## src/rtl/spi_slave_rx.sv

```systemverilog
// SPI mode-0 slave receiver: synchronizes SCLK/CS/MOSI into CLK, deserializes MSB-first words
// and hands them out on a valid/ready pair. Define SPI_SLAVE_MISO_EN to add the MISO transmit path.
module spi_slave_rx #(
    parameter int unsigned DATA_WIDTH = 8
) (
    input  logic                  CLK,
    input  logic                  rst,
    input  logic                  SCLK,
    input  logic                  CS,
    input  logic                  MOSI,
    output logic [DATA_WIDTH-1:0] rx_data,
    output logic                  rx_valid,
    input  logic                  rx_ready,
    output logic                  overrun,
    output logic                  frame_err,
    output logic [3:0]            led
`ifdef SPI_SLAVE_MISO_EN
    ,
    output logic                  MISO,
    input  logic [DATA_WIDTH-1:0] tx_data
`endif
);

    localparam int unsigned CW = $clog2(DATA_WIDTH + 1);
    localparam logic [CW-1:0] CNT_LAST = CW'(DATA_WIDTH - 1);
    localparam logic [3:0] LED_IDLE  = 4'b1111;
    localparam logic [3:0] LED_SHIFT = 4'b0001;

    typedef enum logic [0:0] {
        ST_IDLE  = 1'b0,
        ST_SHIFT = 1'b1
    } state_e;

    // Input synchronizers; the third SCLK/CS stage feeds edge detection.
    logic sclk_s1_q, sclk_s2_q, sclk_s3_q;
    logic cs_s1_q, cs_s2_q, cs_s3_q;
    logic mosi_s1_q, mosi_s2_q;

    logic sclk_rise_c;
    logic cs_rise_c;
    logic cs_fall_c;

    state_e                  state_q, state_d;
    logic [CW-1:0]           cnt_q, cnt_d;
    logic [DATA_WIDTH-1:0]   shift_q, shift_d;
    logic [DATA_WIDTH-1:0]   word_q, word_d;
    logic                    done_d;
    logic                    done_q;
    logic                    done2_q;
    logic                    frame_err_q, frame_err_d;
    logic [3:0]              led_q, led_d;

    logic [DATA_WIDTH-1:0]   rx_data_q, rx_data_d;
    logic                    rx_valid_q, rx_valid_d;
    logic                    overrun_q, overrun_d;

    // CS chain resets low so a CS already low at release never looks like a new falling edge.
    always_ff @(posedge CLK or posedge rst) begin
        if (rst) begin
            sclk_s1_q <= 1'b0;
            sclk_s2_q <= 1'b0;
            sclk_s3_q <= 1'b0;
            cs_s1_q   <= 1'b0;
            cs_s2_q   <= 1'b0;
            cs_s3_q   <= 1'b0;
            mosi_s1_q <= 1'b0;
            mosi_s2_q <= 1'b0;
        end else begin
            sclk_s1_q <= SCLK;
            sclk_s2_q <= sclk_s1_q;
            sclk_s3_q <= sclk_s2_q;
            cs_s1_q   <= CS;
            cs_s2_q   <= cs_s1_q;
            cs_s3_q   <= cs_s2_q;
            mosi_s1_q <= MOSI;
            mosi_s2_q <= mosi_s1_q;
        end
    end

    assign sclk_rise_c = sclk_s2_q & ~sclk_s3_q;
    assign cs_rise_c   = cs_s2_q & ~cs_s3_q;
    assign cs_fall_c   = ~cs_s2_q & cs_s3_q;

    always_ff @(posedge CLK or posedge rst) begin
        if (rst) begin
            state_q     <= ST_IDLE;
            cnt_q       <= '0;
            shift_q     <= '0;
            word_q      <= '0;
            done_q      <= 1'b0;
            done2_q     <= 1'b0;
            frame_err_q <= 1'b0;
            led_q       <= LED_IDLE;
            rx_data_q   <= '0;
            rx_valid_q  <= 1'b0;
            overrun_q   <= 1'b0;
        end else begin
            state_q     <= state_d;
            cnt_q       <= cnt_d;
            shift_q     <= shift_d;
            word_q      <= word_d;
            done_q      <= done_d;
            done2_q     <= done_q;
            frame_err_q <= frame_err_d;
            led_q       <= led_d;
            rx_data_q   <= rx_data_d;
            rx_valid_q  <= rx_valid_d;
            overrun_q   <= overrun_d;
        end
    end

    // Framing FSM and deserializer; a CS rise takes priority over a coincident SCLK edge.
    always_comb begin
        state_d     = state_q;
        cnt_d       = cnt_q;
        shift_d     = shift_q;
        word_d      = word_q;
        done_d      = 1'b0;
        frame_err_d = 1'b0;
        case (state_q)
            ST_IDLE: begin
                cnt_d = '0;
                if (cs_fall_c) begin
                    state_d = ST_SHIFT;
                end
            end
            ST_SHIFT: begin
                if (cs_rise_c) begin
                    state_d     = ST_IDLE;
                    cnt_d       = '0;
                    shift_d     = '0;
                    frame_err_d = (cnt_q != '0);
                end else if (sclk_rise_c) begin
                    shift_d = {shift_q[DATA_WIDTH-2:0], mosi_s2_q};
                    if (cnt_q == CNT_LAST) begin
                        cnt_d  = '0;
                        word_d = shift_d;
                        done_d = 1'b1;
                    end else begin
                        cnt_d = cnt_q + CW'(1);
                    end
                end
            end
            default: begin
                state_d = ST_IDLE;
                cnt_d   = '0;
            end
        endcase
        led_d = (state_d == ST_IDLE) ? LED_IDLE : LED_SHIFT;
    end

    // Output handshake: a completed word is accepted only if the holding register is free or draining.
    always_comb begin
        rx_data_d  = rx_data_q;
        rx_valid_d = rx_valid_q;
        overrun_d  = 1'b0;
        if (rx_valid_q && rx_ready) begin
            rx_valid_d = 1'b0;
        end
        if (done2_q) begin
            if (!rx_valid_q || rx_ready) begin
                rx_data_d  = word_q;
                rx_valid_d = 1'b1;
            end else begin
                overrun_d = 1'b1;
            end
        end
    end

    assign rx_data   = rx_data_q;
    assign rx_valid  = rx_valid_q;
    assign overrun   = overrun_q;
    assign frame_err = frame_err_q;
    assign led       = led_q;

`ifdef SPI_SLAVE_MISO_EN
    logic                  sclk_fall_c;
    logic [DATA_WIDTH-1:0] tx_q, tx_d;

    assign sclk_fall_c = ~sclk_s2_q & sclk_s3_q;

    // TX shifter: cleared in IDLE, reloaded at CS fall and on the falling edge that follows a word boundary.
    always_comb begin
        tx_d = tx_q;
        if (state_q == ST_IDLE) begin
            tx_d = '0;
            if (cs_fall_c) begin
                tx_d = tx_data;
            end
        end else if (cs_rise_c) begin
            tx_d = '0;
        end else if (sclk_fall_c) begin
            if (cnt_q == '0) begin
                tx_d = tx_data;
            end else begin
                tx_d = {tx_q[DATA_WIDTH-2:0], 1'b0};
            end
        end
    end

    always_ff @(posedge CLK or posedge rst) begin
        if (rst) begin
            tx_q <= '0;
        end else begin
            tx_q <= tx_d;
        end
    end

    assign MISO = tx_q[DATA_WIDTH-1];
`endif

endmodule

```

## config.mk

```make
export PLATFORM = ihp-sg13g2
export DESIGN_NAME = spi_slave_rx
export DESIGN_NICKNAME = d
export VERILOG_FILES = /design/src/rtl/spi_slave_rx.sv
export SDC_FILE = /design/constraint.sdc
export NUM_CORES = 1
export LEC_CHECK = 0
export BUFFER_PORTS_ARGS = -buffer_cell sg13g2_buf_4
export CORE_ASPECT_RATIO = 1.2
export CORE_MARGIN = 24
export CORE_UTILIZATION = 56
export CTS_CLUSTER_DIAMETER = 100
export CTS_CLUSTER_SIZE = 5
export DETAILED_ROUTE_END_ITERATION = 7
export GPL_TIMING_DRIVEN = 1
export PLACE_DENSITY = 0.84
export RECOVER_POWER = 100
export SKIP_CTS_REPAIR_TIMING = 1
export SLEW_MARGIN = 5
export SYNTH_ARGS = -nofsm -noshare
export SYNTH_HDL_FRONTEND = slang
export SYNTH_SLANG_ARGS = --single-unit
```

## constraint.sdc

```tcl
create_clock -name CLK -period 3 [get_ports CLK]
set_input_delay 0.45 -clock CLK [delete_from_list [all_inputs] [get_ports CLK]]
set_output_delay 0.45 -clock CLK [all_outputs]
set_load 0.02 [all_outputs]
```

## ihp-sg13g2_excerpts/config.mk

```make
# From ihp-sg13g2/config.mk (excerpt)
# A value set with ?= is a default, which the design's own settings replace.
export DONT_USE_CELLS += \
sg13g2_lgcp_1 \
sg13g2_sighold \
sg13g2_slgcp_1 \
sg13g2_dfrbp_2
export IO_PLACER_V ?= Metal2
export IO_PLACER_H ?= Metal3
export CORE_MARGIN ?= 17.5
export PLACE_DENSITY ?= 0.65
export MIN_ROUTING_LAYER    ?= Metal2
export MAX_ROUTING_LAYER    ?= Metal5
```

## ihp-sg13g2_excerpts/tech.lef

```lef
# From ihp-sg13g2/lef/sg13g2_tech.lef (excerpt)
LAYER Metal1
  TYPE ROUTING ;
  DIRECTION HORIZONTAL ;
  PITCH 0.42 ;
  WIDTH 0.16 ;
END Metal1
LAYER Metal2
  TYPE ROUTING ;
  DIRECTION VERTICAL ;
  PITCH 0.48 ;
  WIDTH 0.20 ;
END Metal2
LAYER Metal3
  TYPE ROUTING ;
  DIRECTION HORIZONTAL ;
  PITCH 0.42 ;
  WIDTH 0.20 ;
END Metal3
LAYER Metal4
  TYPE ROUTING ;
  DIRECTION VERTICAL ;
  PITCH 0.48 ;
  WIDTH 0.20 ;
END Metal4
LAYER Metal5
  TYPE ROUTING ;
  DIRECTION HORIZONTAL ;
  PITCH 0.42 ;
  WIDTH 0.20 ;
END Metal5
# From ihp-sg13g2/lef/sg13g2_stdcell.lef (excerpt)
SITE CoreSite
  CLASS CORE ;
  SIZE 0.48 BY 3.78 ;
END CoreSite
```

## ihp-sg13g2_excerpts/setRC.tcl

```tcl
# From ihp-sg13g2/setRC.tcl (excerpt)
# Resistance in kohm and capacitance in pF, per um of wire. Final timing uses extracted values instead.
set_layer_rc -layer Metal2 -resistance 2.53519E-03 -capacitance 1.69121E-04
set_layer_rc -layer Metal3 -resistance 1.54329E-03 -capacitance 1.82832E-04
set_layer_rc -layer Metal4 -resistance 6.31424E-04 -capacitance 1.66454E-04
set_layer_rc -layer Metal5 -resistance 6.84051E-04 -capacitance 8.57431E-05
set_wire_rc -signal -resistance 2.07259E-03 -capacitance 1.73072E-04
set_wire_rc -clock -resistance 2.48603E-03 -capacitance 1.44812E-04
```

## ihp-sg13g2_excerpts/cells.lib

```liberty
/* Excerpt of the cell library that the flow read, with its values unchanged. It holds, for a
   selection of cell families, the type with the most total area after synthesis of run 1. It also
   covers part of the worst setup path after synthesis of run 1. Delay tables are given for some
   arcs of that path. Where several tables fit an arc's edges, the slowest sets its delay; tables
   that set no delay on this path are left out. Everything else is left out. */
/* ihp-sg13g2/lib/sg13g2_stdcell_typ_1p20V_25C.lib */
library (sg13g2_stdcell_typ_1p20V_25C) {
  delay_model : table_lookup;
  capacitive_load_unit (1,pf);
  leakage_power_unit : "1pW";
  time_unit : "1ns";
  voltage_unit : "1V";
  nom_temperature : 25;
  nom_voltage : 1.2;
  operating_conditions (sg13g2_stdcell_typ_1p20V_25C) {
    process : 1;
    temperature : 25;
    voltage : 1.2;
  }
  lu_table_template (TIMING_DELAY_7x7ds1) {
    variable_1 : input_net_transition;
    variable_2 : total_output_net_capacitance;
  }
  cell (sg13g2_dfrbpq_1) {
    area : 48.9888;
    cell_leakage_power : 510.516;
    pin (Q) {
      direction : "output";
      function : "IQ";
    }
    pin (CLK) {
      direction : "input";
      capacitance : 0.00276968;
    }
    pin (D) {
      direction : "input";
      capacitance : 0.00141962;
    }
    pin (RESET_B) {
      direction : "input";
      capacitance : 0.00508666;
    }
    ff (IQ,IQN) {
      clear : "RESET_B'";
      clocked_on : "CLK";
      next_state : "D";
    }
  }
  cell (sg13g2_inv_1) {
    area : 5.4432;
    cell_leakage_power : 63.0032;
    pin (Y) {
      direction : "output";
      function : "!(A)";
    }
    pin (A) {
      direction : "input";
      capacitance : 0.00286745;
    }
  }
  cell (sg13g2_mux2_1) {
    area : 18.144;
    cell_leakage_power : 246.339;
    pin (X) {
      direction : "output";
      function : "(!S*A0)+(S*A1)";
      timing () {
        related_pin : "S";
        timing_sense : negative_unate;
        timing_type : combinational;
        when : "(A0 * !A1)";
        cell_rise (TIMING_DELAY_7x7ds1) {
          index_1 ("0.0186, 0.0966, 0.174, 0.3294, 0.6408, 1.263, 2.5074");
          index_2 ("0.001, 0.0234, 0.039, 0.0648, 0.108, 0.18, 0.3");
          values ( \
            "0.115562, 0.184804, 0.228487, 0.300162, 0.420002, 0.619189, 0.950864", \
            "0.148863, 0.218209, 0.261906, 0.333675, 0.453421, 0.652689, 0.984593", \
            "0.169573, 0.238893, 0.282511, 0.354227, 0.473924, 0.673092, 1.00505", \
            "0.198968, 0.268352, 0.312032, 0.383808, 0.503451, 0.702602, 1.03451", \
            "0.239616, 0.309238, 0.352924, 0.424786, 0.544443, 0.743686, 1.07545", \
            "0.291374, 0.361519, 0.405289, 0.477068, 0.596893, 0.796155, 1.12786", \
            "0.354329, 0.426147, 0.46997, 0.541779, 0.661602, 0.861093, 1.19323" \
          );
        }
      }
    }
    pin (A0) {
      direction : "input";
      capacitance : 0.00278055;
    }
    pin (A1) {
      direction : "input";
      capacitance : 0.00288461;
    }
    pin (S) {
      direction : "input";
      capacitance : 0.00505031;
    }
  }
  cell (sg13g2_nand2_1) {
    area : 7.2576;
    cell_leakage_power : 81.2456;
    pin (Y) {
      direction : "output";
      function : "!(A*B)";
      timing () {
        related_pin : "B";
        timing_sense : negative_unate;
        timing_type : combinational;
        cell_fall (TIMING_DELAY_7x7ds1) {
          index_1 ("0.0186, 0.0966, 0.174, 0.3294, 0.6408, 1.263, 2.5074");
          index_2 ("0.001, 0.0234, 0.039, 0.0648, 0.108, 0.18, 0.3");
          values ( \
            "0.0350609, 0.128175, 0.191859, 0.297118, 0.473446, 0.766725, 1.25585", \
            "0.0596944, 0.16506, 0.229528, 0.335047, 0.5114, 0.805367, 1.2942", \
            "0.0739712, 0.196359, 0.264002, 0.370969, 0.547623, 0.84148, 1.33094", \
            "0.0923331, 0.247586, 0.323694, 0.43819, 0.618674, 0.913244, 1.40263", \
            "0.116725, 0.327295, 0.421046, 0.55329, 0.750662, 1.05624, 1.54838", \
            "0.151386, 0.445147, 0.56843, 0.735453, 0.970356, 1.31214, 1.83084", \
            "0.202186, 0.606791, 0.781096, 1.00635, 1.30755, 1.72415, 2.31785" \
          );
        }
      }
    }
    pin (A) {
      direction : "input";
      capacitance : 0.00288593;
    }
    pin (B) {
      direction : "input";
      capacitance : 0.00297812;
    }
  }
  cell (sg13g2_o21ai_1) {
    area : 9.072;
    cell_leakage_power : 126.64;
    pin (Y) {
      direction : "output";
      function : "!((A1+A2)*B1)";
    }
    pin (A1) {
      direction : "input";
      capacitance : 0.00337155;
    }
    pin (A2) {
      direction : "input";
      capacitance : 0.0033406;
    }
    pin (B1) {
      direction : "input";
      capacitance : 0.00320963;
    }
  }
}
```

## Use of the excerpt's cells after synthesis of run 1

Instances and area:

| cell | number | area of all instances (µm²) |
|---|---|---|
| dfrbpq_1 | 42 | 2057.5 |
| mux2_1 | 16 | 290.3 |
| o21ai_1 | 9 | 81.6 |
| nand2_1 | 11 | 79.8 |
| inv_1 | 13 | 70.8 |
| other types (15) | 24 | 250.4 |
| total | 115 | 2830.5 |

## Cell delays on the worst setup path before layout of run 1

No wires, ideal clock.

| launch | value |
|---|---|
| path type | input to register |
| input arrival | 0.4500 ns |

Arc by arc:

| cell | timing arc | edges | input transition (ns) | load (pF) | cell delay (ns) | output arrival (ns) |
|---|---|---|---|---|---|---|
| nand2b_1 | A_N->Y | rise->rise | 0.0000 | 0.0092 | 0.0680 | 0.5180 |
| nand2_1 | B->Y | rise->fall | 0.0616 | 0.0400 | 0.2168 | 0.7348 |
| mux2_1 | S->X | fall->rise | 0.2313 | 0.0014 | 0.1817 | 0.9165 |

| end of the path | value |
|---|---|
| arrival time | 0.9165 ns |
| data required time | 2.8812 ns |
| setup slack | 1.9647 ns |

==> key figures, run 1 <==
Die
  • Die W: 113 um
  • Die height: 126 um
  • Core Area: 4650 sq um
  • N_taps: 0
  • Ports: 21
  • Initial core utilization: 60.8%
  • Total die area: 14200 sq um
  • Row count: 19

Detailed routing
  • Wire length per cell: 25.5 um
  • Vias per inst: 5.81
  • DRT Pass-1 Iters: 4
  • Wire length on Metal2: between 2000 and 2500 um
  • Drt total wl: 3860 um
  • DR top layer: Metal4
  • Metal4 wire length: 33 um
  • DRT iter0 DRCs: 70
  • Via Count: approximately 900
  • Routed Antenna Nets: 0
  • DRC Markers: 0
  • Metal3 wire len: 1640 um

Finish
  • Ant diodes: 0
  • Fin nets: 153
  • Synth-to-Final Area Change: 11.7%
  • Share of layout cells above drive strength 1: 6.62%
  • Post-layout util: 68.0%

Clock tree
  • CTS root buffer: buf_4
  • Sink Count: 42
  • CTS tree: done
  • Clk Latency, worst-skew pair: 0.22 ns
  • Max H-tree Level: 3
  • Cts bufs inserted: 9
  • Clock slew at reported path FFs: 0.04 ns
  • Longest Clk Path Bufs: 2

STA
  • Final min period: 1.37 ns
  • Setup violators final: 0
  • Maximum clock rate: 732 MHz
  • Final number of hold-violating endpoints: 0
  • Final WS setup: roughly 1.6 ns
  • Final worst-path cycle share: 45.6%
  • Relative slew slack: 86.0%
  • RSZ-0062 raised after global routing: no
  • Least-Margin Pin Slew: 0.351 ns
  • Clock skew: 0.00273 ns
  • Sum Neg Setup Slack: 0 ns
  • Pins Over Slew Limit: 0
  • Hold Slack: 0.197 ns
  • Max-fanout violation count: 0

Global route
  • Largest net degree at the start of global routing: 9
  • Total grt overflow: 0
  • First-pass GRT wire length: 6220 um
  • Initial antenna violation count: 0
  • Vias in the first global route: 960
  • GRT Util Overall: 4.20%

Power and ir drop
  • Max VDD drop: 1.75 mV
  • Pint: 895 uW
  • Sw Share: 14.1%
  • Leakage: 0.111 uW
  • Pwr/cell area: roughly 330 nW/um^2
  • Clock power frac: 22.5%
  • Comb pwr share: 3.1%
  • Reg power frac: 74.5%
  • Net Switching: 147 uW

Hold path
  • Hold Path Depth: 0
  • Hold crit path type: register to register

Yosys
  • Distinct cells, synth: 20
  • Syn Nets: around 120
  • Post-Syn Area: 2830 sq um
  • Cells after Synth: 115
  • Ys Warns: 1
  • Avg Cell Area, Syn: ~25 sq um
  • Register area share after synthesis: 72.7%
  • FF+latch count, synth: 42

Worst setup path
  • Critical Path RT: 3.04 ns
  • Startpoint types: input port
  • Worst Path Max Fanout: 8
  • FF-to-FF path depth: 5
  • Crit path DAT: 1.41 ns
  • Setup CP Type: input port to async pin
  • Critical Path End Type: async pin

Place
  • Place WS: between 1.5 and 2 ns
  • IO Port Bufs: 19
  • Detailed Place HPWL: ~3000 um
  • GP Congestion: 0.508

Outcome
  • Status: finished clean

Flow run
  • Max Cap Violations: 0
==> worst max-delay path: stages <==
cell	delay [ns]
dlygate4sd2_1	0.19
inv_1	0.13
buf_1	0.20
buf_1	0.20
buf_1	0.23
==> kinds of logic (layout without fill, tap and decap cells) <==
group / after synthesis / after routing / synth area share (%)
simple gates: 26 / 26 / 8.01
xor+xnor: 3 / 3 / 1.54
buf+inv: 18 / 54 / 4.36
flops: 42 / 42 / 72.7
mux: 16 / 16 / 10.3
other cells: 1 / 1 / 0.256
compound gates: 9 / 9 / 2.88
==> sequential cells by signal, summed over array words and instances, names as in the netlist, 4 cells and up <==
name and cells:
rx_data 8, shift_q 7, word_q 8, cnt_q 4
==> synthesized netlist by cell type, drive strengths merged <==
cell | number | share of area (%)
nand2b | 2 | 0.64
nor2b | 2 | 0.77
nor3 | 1 | 0.32
inv | 13 | 2.5
nand2 | 11 | 2.8
xor2 | 2 | 1.0
nand4 | 1 | 0.38
xnor2 | 1 | 0.51
nand3 | 2 | 0.64
and4 | 1 | 0.58
dfrbpq | 42 | 73
o21ai | 9 | 2.9
nor2 | 4 | 1.0
mux2 | 16 | 10
or3 | 1 | 0.45
buf | 5 | 1.9
tiehi | 1 | 0.26
nor4 | 1 | 0.38
==> metrics by stage <==
step	instance area, sq um	power (uW)	std cells
after global placement	3100	819	136
final	3160	1040	151
after global routing	3160	1080	151
after detailed placement	3100	822	136
after floorplan	2830	805	115
after CTS	3270	1050	151
==> routing by layer <==
| layer | up-vias | track usage [%] |
|---|---|---|
| Metal2 | 401 | 10.9 |
| Metal5 | - | 0 |
| Metal1 | 473 | - |
| Metal3 | 4 | 6.38 |
| Metal4 | 0 | 0 |
==> worst paths after layout <==
path | start | endpoint | slack, ns
max reg2reg | sclk_s2_q | word_q[6] | 1.68
min in group asynchronous | rst | cs_s1_q | 0.69
max in group CLK | sclk_s2_q | word_q[6] | 1.68
max | rst | cnt_q[3] | 1.63
min | done_q | done2_q | 0.20
min reg2reg | done_q | done2_q | 0.20
==> cells in the final DEF, fill, tap and decap left out <==
master         instances
dfrbpq_1              42
buf_1                 21
inv_1                 19
mux2_1                16
nand2_1               11
o21ai_1                9
buf_4                  9
dlygate4sd2_1          5
nor2_1                 4
nand2b_1               2
nor2b_1                2
xor2_1                 2
nand3_1                2
xnor2_1                1
nand4_1                1
or3_1                  1
nor4_1                 1
nor3_1                 1
and4_2                 1
tiehi                  1
==> power by group through the flow <==
stage | Combinational, uW | Clock [uW] | Sequential, uW
6_report | 32.2 | 234 | 776
3_5_place_dp | 36.2 | 0 | 785
3_3_place_gp | 34.7 | 0 | 784
2_1_floorplan | 21.7 | 0 | 783
4_1_cts | 36.3 | 242 | 776
5_1_grt | 36.2 | 264 | 777
==> cell type report <==
| class | instances | area, sq um |
|---|---|---|
| clock buffer | 9 | 131 |
| clock inverter | 6 | 32.7 |
| fill | 209 | 1490 |
| inverter | 13 | 70.8 |
| multi-input combinational | 54 | 639 |
| sequential | 42 | 2060 |
| tie | 1 | 7.26 |
| timing repair buffer | 26 | 225 |
No activity file was read; power rests on OpenSTA's default activity.
==> inputs of run 2 (changes only) <==
--- a/config.mk
+++ b/config.mk
@@ -8,12 +8,12 @@
 export BUFFER_PORTS_ARGS = -buffer_cell sg13g2_buf_4
 export CORE_ASPECT_RATIO = 1.2
 export CORE_MARGIN = 24
-export CORE_UTILIZATION = 56
+export CORE_UTILIZATION = 55
 export CTS_CLUSTER_DIAMETER = 100
 export CTS_CLUSTER_SIZE = 5
 export DETAILED_ROUTE_END_ITERATION = 7
 export GPL_TIMING_DRIVEN = 1
-export PLACE_DENSITY = 0.84
+export PLACE_DENSITY = 0.83
 export RECOVER_POWER = 100
 export SKIP_CTS_REPAIR_TIMING = 1
 export SLEW_MARGIN = 5
==> constraint.sdc (replaced) <==
create_clock -name CLK -period 1.4 [get_ports CLK]
set_input_delay 0.21 -clock CLK [delete_from_list [all_inputs] [get_ports CLK]]
set_output_delay 0.21 -clock CLK [all_outputs]
set_load 0.02 [all_outputs]
==> key figures, run 2 (synthesized netlist as in run 1, its figures left out) <==
Finish
  • Commonest non-fill, non-tap cell in the layout: dfrbpq_1 (unchanged)
  • FF+latch area: 2060 sq um (unchanged)
  • Fill cells: 220 (was 209)
  • Final instance area: 3160 sq um (about the same)
  • Synth-to-Final Area Change: 11.6% (was 11.7%)
  • Share of layout cells above drive strength 1: 8.00% (was 6.62%)
  • Footprint of the multi-input gates: 642 sq um (was 639 sq um)
  • Final Instance Count excl. Fillers: 150 (was 151)
  • Fin nets: 152 (was 153)
  • Most frequent cells in the layout: dfrbpq_1, buf_1, inv_1, mux2_1, nand2_1 (unchanged)
  • Ant diodes: 0 (unchanged)

Place
  • IO Port Bufs: 19 (unchanged)
  • GP Congestion: 0.492 (was 0.508)
  • Detailed Place HPWL: 2710 um (was 2980 um)
  • Placed instance area: 3110 sq um (was 3100 sq um)
  • Placed cells: 135 (was 136)

STA
  • Pins Over Slew Limit: 0 (unchanged)
  • Clock skew: 0.00295 ns (was 0.00273 ns)
  • Setup violators final: 0 (unchanged)
  • Final number of hold-violating endpoints: 0 (unchanged)
  • Maximum clock rate: 869 MHz
  • Max-fanout violation count: 0 (unchanged)
  • Relative slew slack: 86.9% (was 86.0%)
  • Sum Neg Setup Slack: 0 ns (unchanged)
  • Final worst-path cycle share: 82.2%
  • RSZ-0062 raised after global routing: no (unchanged)
  • Least-Margin Pin Slew: 0.328 ns (was 0.351 ns)
  • Final min period: 1.15 ns

Die
  • Die W: 113 um (about the same)
  • Initial core utilization: 57.4% (was 60.8%)
  • Core Area: 4940 sq um (was 4650 sq um)
  • N_taps: 0 (unchanged)
  • Ports: 21 (unchanged)
  • Row count: 20 (was 19)
  • Total die area: 14400 sq um (was 14200 sq um)
  • Die height: 127 um (was 126 um)

Outcome
  • Status: finished clean (unchanged)

Worst setup path
  • CP max stage delay: 0.19 ns (was 0.23 ns)
  • CP max stage cell: dfrbpq_1 (was buf_1)
  • Startpoint types: register (was input port)
  • WP buf/inv: 1 (was 5)
  • Worst-path cell chain: nor2b_2, nand4_1, or3_1, buf_1, mux2_1 (was dlygate4sd2_1, inv_1, buf_1, buf_1, buf_1)
  • Critical Path End Type: register (was async pin)
  • Worst Path Max Fanout: 8 (unchanged)
  • Setup CP Type: register to register (was input port to async pin)
  • Crit path DAT: 1.26 ns (was 1.41 ns)
  • Critical path's top delay family: simple AND/OR/NAND/NOR gates (was buffers and inverters)
  • R2r startpoint: sclk_s2_q (unchanged)
  • Critical Path RT: 1.51 ns (was 3.04 ns)
  • CP Launch Point: sclk_s2_q (was rst)

Global route
  • Vias in the first global route: 933 (was 960)
  • GRT Util Overall: 3.97% (was 4.20%)
  • Largest net degree at the start of global routing: 9 (unchanged)
  • First-pass GRT wire length: 5970 um (was 6220 um)
  • Total grt overflow: 0 (unchanged)
  • Initial antenna violation count: 0 (unchanged)

Clock tree
  • CTS tree: done (unchanged)
  • CTS root buffer: buf_4 (unchanged)
  • Max H-tree Level: 3 (unchanged)
  • Longest Clk Path Bufs: 2 (unchanged)
  • Sink Count: 42 (unchanged)
  • Clk Latency, worst-skew pair: 0.22 ns (about the same)
  • Cts bufs inserted: 9 (unchanged)
  • Clock slew at reported path FFs: 0.04 ns (about the same)

Detailed routing
  • Vias per inst: 5.95 (was 5.81)
  • Wire length per cell: 24.5 um (was 25.5 um)
  • Drt total wl: 3680 um (was 3860 um)
  • DRT iter0 DRCs: 54 (was 70)
  • Via Count: 893 (was 878)
  • DRT Pass-1 Iters: 4 (unchanged)
  • DRC Markers: 0 (unchanged)
  • Routed Antenna Nets: 0 (unchanged)

Hold path
  • Hold crit path type: register to register (unchanged)
  • Min-delay src: mosi_s1_q (was done_q)

Power and ir drop
  • Max VDD drop: 6.03 mV (was 1.75 mV)
  • Pwr/cell area: 710 nW/um^2 (was 330 nW/um^2)
  • Leakage: 0.131 uW (was 0.111 uW)

Flow run
  • Max Cap Violations: 0 (unchanged)
run 2: cell count changes in the layout (fill, tap and decap cells not counted), sizes merged:
| cell | change |
|---|---|
| dlygate4sd2 | -1 |
run 2: cell type report:
type | instances | area share [%]
clock buffer | 9 | 4.14
tie | 1 | 0.230
multi-input combinational | 54 | 20.3
timing repair buffer | 25 | 6.89
clock inverter | 6 | 1.03
inverter | 13 | 2.24
sequential | 42 | 65.1
run 2: worst reg2reg max path, stage by stage (launching register included):
cell and delay, ns:
dfrbpq_1 0.19, nor2b_2 0.17, nand4_1 0.17, or3_1 0.18, buf_1 0.17, mux2_1 0.17
run 2: metal layers:
metal   vias to the layer above  share of wire (%)  routed length (um)  GRT usage (%)
Metal4                        0                2.7                 101              0
Metal5                        -                  0                   0              0
Metal1                      476                  -                   -              -
Metal2                      394                 54                1980           10.6
Metal3                       23                 44                1610           5.78
run 2: report_power, final:
| part | switching (uW) | internal [uW] |
|---|---|---|
| clock | 263 | 249 |
| combinational | 45.9 | 22.4 |
| sequential | 13.7 | 1650 |
| total | 323 | 1920 |
run 2: final timing paths:
| path | to | slack (ns) | cells past startpoint |
|---|---|---|---|
| hold reg to reg | mosi_s2_q | 0.20 | 0 |
| setup reg to reg | word_q[4] | 0.25 | 5 |
| min in group asynchronous | cnt_q[0] | 0.44 | 2 |
| hold / removal | mosi_s2_q | 0.20 | 0 |
| setup / recovery | word_q[4] | 0.25 | 5 |
| max in group asynchronous | word_q[7] | 0.43 | 4 |
run 2: stage by stage:
stage | total power [uW] | hold slack [ns] | worst slack [ns] | utilization, %
CTS | 2260 | 0.0689 | 0.266 | 66.3
finish | 2240 | 0.195 | 0.250 | 64.0
floorplan | 1730 | 0.184 | 0.250 | -
global route | 2300 | 0.185 | 0.169 | 64.0
detailed placement | 1760 | 0.184 | 0.278 | 63.0
global placement | 1760 | 0.185 | 0.322 | 63.0
